### src/rtl/fetch_queue.sv
// Instruction prefetch queue between the imem handshake port and ID.
// Optional same-cycle bypass of an empty queue: FETCH_QUEUE_BYPASS_EN.
module fetch_queue #(
   parameter int Width = 32,
   parameter int Depth = 4,
   parameter logic [Width-1:0] ResetPc = '0
) (
   input  logic                       clk,
   input  logic                       rst,
   input  logic                       redirect,
   input  logic [Width-1:0]           redirect_pc,
   output logic                       mem_valid,
   output logic [Width-1:0]           mem_addr,
   input  logic                       mem_ready,
   input  logic                       mem_done,
   input  logic [Width-1:0]           mem_data,
   output logic                       out_valid,
   output logic [Width-1:0]           out_pc,
   output logic [Width-1:0]           out_insn,
   input  logic                       out_ready,
   output logic                       stallreq,
   output logic [$clog2(Depth+1)-1:0] count
);

   localparam int PW = $clog2(Depth);
   localparam int CW = $clog2(Depth+1);
   localparam logic [CW-1:0] Full = CW'(Depth);
   localparam logic [Width-1:0] Nop = Width'(32'h0000_0013);

   localparam logic [1:0] IDLE  = 2'd0;
   localparam logic [1:0] REQ   = 2'd1;
   localparam logic [1:0] WAIT  = 2'd2;
   localparam logic [1:0] DRAIN = 2'd3;

   logic [1:0]       state;
   logic [1:0]       state_nx;
   logic [Width-1:0] fetch_pc;
   logic [Width-1:0] req_pc;
   logic [PW-1:0]    wr_ptr;
   logic [PW-1:0]    rd_ptr;
   logic [CW-1:0]    cnt;
   logic [CW-1:0]    cnt_nx;
   logic [Width-1:0] pc_q [Depth];
   logic [Width-1:0] insn_q [Depth];

   logic has;
   logic done_ok;
   logic byp;
   logic enq;
   logic deq;
   logic accept;

   assign has     = cnt != '0;
   assign done_ok = (state == WAIT) && mem_done && !redirect;
   assign accept  = (state == REQ) && mem_ready;

`ifdef FETCH_QUEUE_BYPASS_EN
   assign byp = !has && done_ok;
`else
   assign byp = 1'b0;
`endif

   // A bypassed response taken by the consumer never occupies a slot
   assign enq = done_ok && !(byp && out_ready);
   assign deq = has && out_ready;

   always_comb begin
      cnt_nx = cnt;
      if (enq && !deq)
         cnt_nx = cnt + 1'b1;
      else if (!enq && deq)
         cnt_nx = cnt - 1'b1;
   end

   // A response that coincides with the redirect is the old one
   always_comb begin
      state_nx = state;
      if (redirect) begin
         unique case (state)
            IDLE:    state_nx = REQ;
            REQ:     state_nx = mem_ready ? DRAIN : REQ;
            WAIT,
            DRAIN:   state_nx = mem_done ? REQ : DRAIN;
            default: state_nx = IDLE;
         endcase
      end else begin
         unique case (state)
            IDLE:    if (cnt < Full) state_nx = REQ;
            REQ:     if (mem_ready) state_nx = WAIT;
            WAIT:    if (mem_done) state_nx = (cnt_nx < Full) ? REQ : IDLE;
            DRAIN:   if (mem_done) state_nx = REQ;
            default: state_nx = IDLE;
         endcase
      end
   end

   always_ff @(posedge clk) begin
      if (!rst) begin
         state    <= IDLE;
         fetch_pc <= ResetPc;
         req_pc   <= '0;
         wr_ptr   <= '0;
         rd_ptr   <= '0;
         cnt      <= '0;
      end else begin
         state <= state_nx;
         if (accept)
            req_pc <= fetch_pc;
         if (redirect) begin
            fetch_pc <= redirect_pc;
            wr_ptr   <= '0;
            rd_ptr   <= '0;
            cnt      <= '0;
         end else begin
            if (accept)
               fetch_pc <= fetch_pc + Width'(4);
            if (enq)
               wr_ptr <= wr_ptr + 1'b1;
            if (deq)
               rd_ptr <= rd_ptr + 1'b1;
            cnt <= cnt_nx;
         end
      end
   end

   always_ff @(posedge clk) begin
      if (enq) begin
         pc_q[wr_ptr]   <= req_pc;
         insn_q[wr_ptr] <= mem_data;
      end
   end

   assign mem_valid = state == REQ;
   assign mem_addr  = fetch_pc;
   assign out_valid = has || byp;
   assign stallreq  = !out_valid;
   assign count     = cnt;

   always_comb begin
      out_pc   = '0;
      out_insn = Nop;
      if (has) begin
         out_pc   = pc_q[rd_ptr];
         out_insn = insn_q[rd_ptr];
      end else if (byp) begin
         out_pc   = req_pc;
         out_insn = mem_data;
      end
   end

endmodule
### config.mk
export PLATFORM = ihp-sg13g2
export DESIGN_NAME = fetch_queue
export DESIGN_NICKNAME = d
export VERILOG_FILES = /design/src/rtl/fetch_queue.sv
export SDC_FILE = /design/constraint.sdc
export NUM_CORES = 1
export LEC_CHECK = 0
export ABC_AREA = 1
export BUFFER_PORTS_ARGS = -buffer_cell sg13g2_buf_1
export CORE_MARGIN = 25
export CORE_UTILIZATION = 35
export CTS_BUF_LIST = sg13g2_buf_8
export CTS_CLUSTER_DIAMETER = 40
export CTS_CLUSTER_SIZE = 6
export DETAILED_ROUTE_END_ITERATION = 8
export PLACE_DENSITY_LB_ADDON = 0.2
export RECOVER_POWER = 100
export SLEW_MARGIN = 20
export SYNTH_ARGS = -nofsm -noshare
export SYNTH_HDL_FRONTEND = slang
export SYNTH_SLANG_ARGS = --single-unit
### constraint.sdc
create_clock -name clk -period 2.5 [get_ports clk]
set_input_delay 0.375 -clock clk [delete_from_list [all_inputs] [get_ports clk]]
set_output_delay 0.375 -clock clk [all_outputs]
set_load 0.01 [all_outputs]
## Word-level counts from Yosys, hierarchy flattened

Memories as Yosys holds them, arrays and structs flattened. A register that Yosys moved wholly into a read port is not among the register bits.
Index checks and enable logic that the tools add are counted.

- Register bits after elaboration: 73
- Bits in latches: 0
- Memory bits (writable): 256
- Memory bits (read-only): 0
- Word-level logic and storage cells: 61
- Memories kept: 2

- Add/sub/neg operators: 5
- $mul: 0
- Div/mod/pow operators: 0
- $lt $le $gt $ge: 2
- Eq/ne operators: 7
- Shift operators: 0
- Multiplexer cells: 22
- Bitwise gates (word level): 1
- Reductions and logical operators: 16

Memory list:

| memory | depth | bits a word | rd ports | clocked after Yosys merged registers in | wr ports | line | source |
|---|---|---|---|---|---|---|---|
| insn_q | 4 | 32 | 1 | 1 | 1 | 44 | `logic [Width-1:0] insn_q [Depth];` |
| pc_q | 4 | 32 | 1 | 1 | 1 | 43 | `logic [Width-1:0] pc_q [Depth];` |

Operator list:

| cell | count |
|---|---|
| two-way mux 32 bit | 4 |
| adder 32 x 3 -> 32 bit, second input constant | 1 |
| two-way mux 2 bit | 11 |
| != test 3 bit, second input constant | 3 |
| one-hot mux 2 bit (4 select lines) | 1 |
| logical AND 1 bit | 6 |
| < comparator 3 bit, second input constant | 2 |
| two-way mux 3 bit | 2 |
| one-hot mux 2 bit (3 select lines) | 1 |
| adder 2 x 1 -> 2 bit, second input constant | 2 |
| == test 2 bit, second input constant | 2 |
| logical NOT 1 bit | 4 |
| AND reduction 4 bit | 1 |
| OR reduction 2 bit | 2 |
| adder 3 x 1 -> 3 bit, second input constant | 1 |
| two-way mux 1 bit | 3 |
| != test 3 x 2 -> 1 bit, second input constant | 1 |
| nonzero test 3 bit | 1 |
| subtractor 3 x 1 -> 3 bit, second input constant | 1 |
| == test 2 x 1 -> 1 bit, second input constant | 1 |
| logical NOT 2 bit | 1 |
| nonzero test 2 bit | 1 |
| inverter 1 bit | 1 |

## Depth between registers and ports, before layout

Gate-level depths: netlist of the first run.

- Depth in word-level cells: 12
- Depth in mapped cells: 15

## Worst setup path before layout of the first run

Ideal clock, no wire load.

- Path type: flip-flop to flip-flop
- Start: register fetch_pc[4] (netlist: mem_addr[4])
- End: register fetch_pc[31] (netlist: mem_addr[31])
- Setup time: 0.124 ns
- Data arrival time: 2.160 ns
- Required time: 2.376 ns
- Slack: 0.216 ns
- Cell stages (with the launch flop): 15
- Path buffers: 0
- Cells stage by stage: dfrbpq_1 nand3_1 nor3_2 nand4_1 nor3_2 nand4_1 nor3_2 nand4_1 nor3_2 nand4_1 nor3_2 nand3_1 nand2_1 nand3_1 a21oi_2

- Word-level cells in the longest chain between the ends: 3

Ends and longest elaborated chain:

| what | line | source |
|---|---|---|
| start, declared | 37 | `logic [Width-1:0] fetch_pc;` |
| start signal, assigned | 100 | `fetch_pc <= ResetPc;` |
| start signal, assigned | 110 | `fetch_pc <= redirect_pc;` |
| start signal, assigned | 116 | `fetch_pc <= fetch_pc + Width'(4);` |
| adder 32 x 3 -> 32 bit | 116 |  |
| two-way mux 32 bit | 115 | `if (accept)` |
| two-way mux 32 bit | 109 | `if (redirect) begin` |

Every way passes these cells. The select of a mux whose other input is x is not followed.
A chain may end at the register's enable or synchronous reset.

## Worst setup path after layout of the first run

- Start: register fetch_pc[2] (netlist: mem_addr[2])
- End: register fetch_pc[29] (netlist: mem_addr[29])

The elaborated chain is that of the path after synthesis.

==> metrics.txt, run 1 <==
Die Width 334 um; startpoint types register; wire length reported by the detailed router 59.8 mm; post-place setup slack -50.4 ps; source of the worst register-to-register timing path mem_addr[2]; clock tree from TritonCTS done; clock insertion delay at the later pin of the skew report 360 ps; final number of setup-violating endpoints 0; final weighted congestion of routability-driven global placement 0.534; power per standard cell area 391 nW/um^2; count of port buffers added during placement 171; post-detailed-placement half-perimeter wirelength 45.8 mm; worst path required time 2720 ps; count of cell types in the netlist 25; Synth area leaders dfrbpq_1 (57%), o21ai_1 (12%), nand2_1 (7.6%), a21oi_1 (6.2%), nand2b_1 (4.0%); CTS buffer count 105; diodes inserted 0; Post-Synthesis Mean Instance Area 15.7 um^2; slowest CP cell nand4_1; vias in the first global route 14300; maximum clock rate 0.418 GHz; number of cells produced by synthesis 1804; tap cells 0; FF-to-FF setup slack 110 ps; detail-routed via count per cell 5.28; Ys Warns 1; die extent in y 334 um; number of nets in the finished design 2574; global-route wire length before repair 93.0 mm; number of slew-limit violations in the final report 0; area share of the leading cell type in the synthesized netlist 0.573; path type of the worst setup path register to register; final-layout worst hold slack 222 ps; starting density of the core 0.356; cell leakage power 2860 nW; Slowest Stage Delay on Critical Path 190 ps; Synth Register Bits 331; 1st-iter DRT viols 525; I/O pin count 172; Initial DRT Pass Iterations 4; Core Rows 74; Worst Path Max Fanout 4; Post-Synthesis Cell Area 28300 um^2; Floorplan Core Area 79400 um^2; wire length per cell 23.2 um; Max transition margin 0.846; total power consumption of the routed design 14.1 mW; Hold Violations, Final 0; CP endpoint kind register; r2r endpoint mem_addr[29]; root buffer cell buf_8; initial antenna violation count 0; post-route fraction of the period consumed by the critical path 0.958; number of placed instances, taps included 2380; CTS hold repair buffers 0; max-capacitance violation count 0; outcome finished, violations left; DIE AREA 112000 um^2; fraction of layout instances using a drive strength above 1 0.0731; most repeated library cell on the critical path nor3_2; aggregate global-route resource usage 0.0698; violated checks max-fanout violations; register area share after synthesis 0.573; worst setup path endpoint mem_addr[29]; clock transition at the registers of the reported paths 30 ps; vias after detailed routing 13600; cell depth of the worst flop-to-flop path 17; first element of the critical path mem_addr[2]; prevailing post-synth register cell dfrbpq_1; number of non-filler instances in the completed layout 2572; unrepaired setup endpoints after global routing yes; number of levels the H-tree was split into 4; maximum buffer depth of the clock tree 3; most frequent cells after synthesis o21ai_1 (366), dfrbpq_1 (331), nand2_1 (296); critical path data arrival time 2620 ps; most repeated cell in the gate-level netlist after synthesis o21ai_1; type of the most critical hold path primary input to register; Area Growth Syn to Fin 27.6%; Worst Skew 14.2 ps; cell accounting for the most synthesized area dfrbpq_1; pins over their fanout limit 1; time the worst path needs with I/O delays and setup 2390 ps; Tightest Pin Transition 386 ps; number of DRC violations after detailed routing 0; CP cell instances nand3_1 -> nor3_2 -> nand4_1 -> nor3_2 -> nand4_1 -> buf_2 -> nor3_2 -> nand4_1 -> nor3_2 -> nand4_1 -> buf_2 -> nor3_2 -> buf_2 -> nand3_1 -> nand2_1 -> nand2_1 -> a21oi_1; sum of overflow across all layers after global routing 0; pin count of the biggest net entering global routing 17; worst setup slack after layout 105 ps; Routed Antenna Nets 0; maximum resistive drop on vdd 7700 uV; number of sinks on the clock net 331
[how the worst min path moves through the flow]
stage | to | cells after the start | startpoint | slack (ps)
3_5_place_dp | pc_q[1][27] | 2 | pc_q[1][27] | 280
6_report | mem_addr[10] | 3 | redirect_pc[10] | 220
4_1_cts | mem_addr[10] | 3 | redirect_pc[10] | 180
3_3_place_gp | insn_q[0][3] | 2 | insn_q[0][3] | 280
5_1_grt | mem_addr[10] | 3 | redirect_pc[10] | 180
2_1_floorplan | insn_q[0][10] | 2 | insn_q[0][10] | 270
[state kept, by name, indices dropped and copies added (netlist names), named ones only]
name	flops
state	2
pc_q	128
wr_ptr	2
req_pc	32
insn_q	128
mem_addr	32
rd_ptr	2
count	3
[worst max-delay path: cells and delay by family, from the launching register on]
family | cells | cell delay (ps)
flops | 1 | 180
buf+inv | 3 | 350
compound gates | 1 | 60
simple gates | 13 | 1660
[layer usage]
layer / track usage / routed length, um
Metal4: 0 / 543
Metal3: 0.126 / 29500
Metal5: 0 / 0
Metal2: 0.156 / 29800
[logic make-up (layout without fill, tap and decap cells)]
kind of cell	count (synthesis)	count (layout)	share of synthesized area
AO/OA/AOI/OAI	591	591	0.192
other	1	331	0.000257
buffers and inverters	311	749	0.0685
flip-flops	331	331	0.573
XOR/XNOR	6	6	0.00308
AND/OR/NAND/NOR	564	564	0.163
[area by class of cell]
| class | instances | area [um^2] |
|---|---|---|
| Clock inverter | 41 | 285 |
| Sequential cell | 331 | 16200 |
| Clock buffer | 134 | 3160 |
| Tie cell | 331 | 2400 |
| Timing Repair Buffer | 393 | 2900 |
| Multi-Input combinational cell | 1161 | 10100 |
| Fill cell | 4851 | 43300 |
| Inverter | 181 | 985 |
[placed cells by master, fill, tap and decap left out, drive strengths merged]
master | Yosys | layout
buf | 130 | 527
o21ai | 366 | 366
tiehi | 1 | 331
dfrbpq | 331 | 331
nand2 | 297 | 297
inv | 181 | 222
a21oi | 195 | 195
nand2b | 125 | 125
nand3 | 91 | 91
nor2 | 25 | 25
a22oi | 24 | 24
nor3 | 15 | 15
nand4 | 5 | 5
xnor2 | 4 | 4
nor2b | 4 | 4
a21o | 3 | 3
a221oi | 3 | 3
xor2 | 2 | 2
nand3b | 2 | 2
[stage by stage]
stage	TNS [ps]	instance area (um^2)	util
floorplan	0	30700	-
global placement	0	32500	0.410
detailed placement	-106	32500	0.410
CTS	0	36000	0.453
global route	-98.2	36100	0.455
finish	0	36100	0.455
[what timing repair did]
| item | in CTS | in global routing |
|---|---|---|
| gates resized for setup | 0 | 5 |
| pin swaps | 1 | 9 |
| setup buffers | 2 | 15 |
| endpoints found under the setup margin | 4 | 7 |
| gates cloned | 0 | 0 |
[report_power, final]
group | internal [mW] | switching [mW]
Sequential | 7.52 | 0.0933
Clock | 3.98 | 1.94
Combinational | 0.212 | 0.365
Power figures use the tool's default switching activity.
==> inputs of run 2 (changes only) <==
clock period = 2.7 ns   (was 2.5 ns; I/O delays follow)
==> metrics.txt, run 2 (synthesis results as in run 1) <==
Hold Violations, Final 0; wire length per cell 23.3 um; sum of routed wire segments on Metal2 29.0 mm; post-place setup slack 127 ps; DIE AREA 112000 um^2; Die Width 334 um; startpoint types register; final number of setup-violating endpoints 0; 1st-iter DRT viols 496; final weighted congestion of routability-driven global placement 0.534; Area Growth Syn to Fin 26.3%; critical path data arrival time 2640 ps; maximum buffer depth of the clock tree 3; CTS hold repair buffers 0; power per standard cell area 358 nW/um^2; Worst Skew 8.93 ps; die extent in y 334 um; initial antenna violation count 0; sum of overflow across all layers after global routing 0; global-route wire length before repair 92.6 mm; Initial DRT Pass Iterations 4; post-detailed-placement half-perimeter wirelength 45.5 mm; Core Rows 74; number of slew-limit violations in the final report 0; tap cells 0; number of placed instances, taps included 2371; vias in the first global route 14200; Tightest Pin Transition 351 ps; commonest non-fill, non-tap cells in the layout buf_1 (368), o21ai_1 (366), dfrbpq_1 (331), tiehi (331), nand2_1 (296); type of the most critical hold path primary input to register; worst setup slack after layout 279 ps; pin count of the biggest net entering global routing 17; vias after detailed routing 13500; count of port buffers added during placement 171; cell leakage power 2880 nW; Worst Path Max Fanout 5; wire length reported by the detailed router 59.5 mm; root buffer cell buf_8; CP endpoint kind register; highest routed layer Metal4; clock tree from TritonCTS done; final sum of negative setup slack 0 ps; Floorplan Core Area 79400 um^2; cells resized by post-CTS repair 0; Max transition margin 0.860; pins over their fanout limit 1; starting density of the core 0.356; number of levels the H-tree was split into 4; post-route fraction of the period consumed by the critical path 0.896; number of non-filler instances in the completed layout 2549; number of sinks on the clock net 331; I/O pin count 172; fraction of layout instances using a drive strength above 1 0.0639; time the worst path needs with I/O delays and setup 2420 ps; worst path required time 2920 ps; total length of routed Metal3 wires 29.8 mm; path type of the worst setup path register to register; number of nets in the finished design 2551; Routed Antenna Nets 0; violated checks max-fanout violations; outcome finished, violations left; routed length on Metal4 630 um; clock transition at the registers of the reported paths 30 ps; clock insertion delay at the later pin of the skew report 350 ps; largest registers ranked by flip-flop count insn_q (128), pc_q (128); max-capacitance violation count 0; maximum resistive drop on vdd 9070 uV; aggregate global-route resource usage 0.0694; most common cell after layout, fill and taps aside buf_1; CTS buffer count 104; detail-routed via count per cell 5.28; maximum clock rate 0.413 GHz; diodes inserted 0; number of DRC violations after detailed routing 0
run 2: timing repair:
action                                  CTS  global route
endpoints found under the setup margin    0             6
setup buffers                             0             4
hold endpoints to repair                  0             0
run 2: layout make-up:
type                       instances  area [um^2]
fill                            4891        43600
sequential                       331        16200
multi-input combinational       1161        10100
clock buffer                     125         2950
timing repair buffer             371         2710
tie                              331         2400
inverter                         181          985
clock inverter                    49          336
run 2: worst max-delay path, cell delays in order (launching register included):
cell and delay (ps):
dfrbpq_1 220, nand3_1 140, nor3_2 120, nand4_1 200
nor3_2 120, nand4_1 120, buf_4 110, nor3_2 120
nand4_1 230, nor3_2 180, nand4_1 150, buf_4 110
nor3_2 130, nand3_1 130, nand2_1 50, nand3_1 90
a21oi_2 70
run 2: worst paths after layout:
path | startpoint | to | slack, ps | cells past startpoint
hold / removal | redirect_pc[10] | mem_addr[10] | 260 | 3
setup reg to reg | mem_addr[4] | mem_addr[31] | 280 | 16
setup / recovery | mem_addr[4] | mem_addr[31] | 280 | 16
hold reg to reg | insn_q[1][21] | insn_q[1][21] | 290 | 2
run 2: layer usage:
layer,track usage,vias up
Metal3,0.127,84
Metal1,-,7346
Metal2,0.153,6024
Metal4,0.000265,0
Metal5,0,-
run 2: metrics by stage:
stage	power (mW)	area, um^2	hold WS [ps]	utilization
6_report	12.8	35700	257	0.450
5_1_grt	13.2	35700	206	0.450
4_1_cts	12.8	35700	214	0.450
3_5_place_dp	7.62	32400	279	0.409
3_3_place_gp	7.61	32400	275	0.409
2_1_floorplan	7.44	30700	266	-
run 2: power by group:
part	internal, mW	switching, mW	total [mW]
clock network	3.46	1.76	5.22
registers	6.96	0.0877	7.05
logic	0.193	0.332	0.525
total	10.6	2.18	12.8
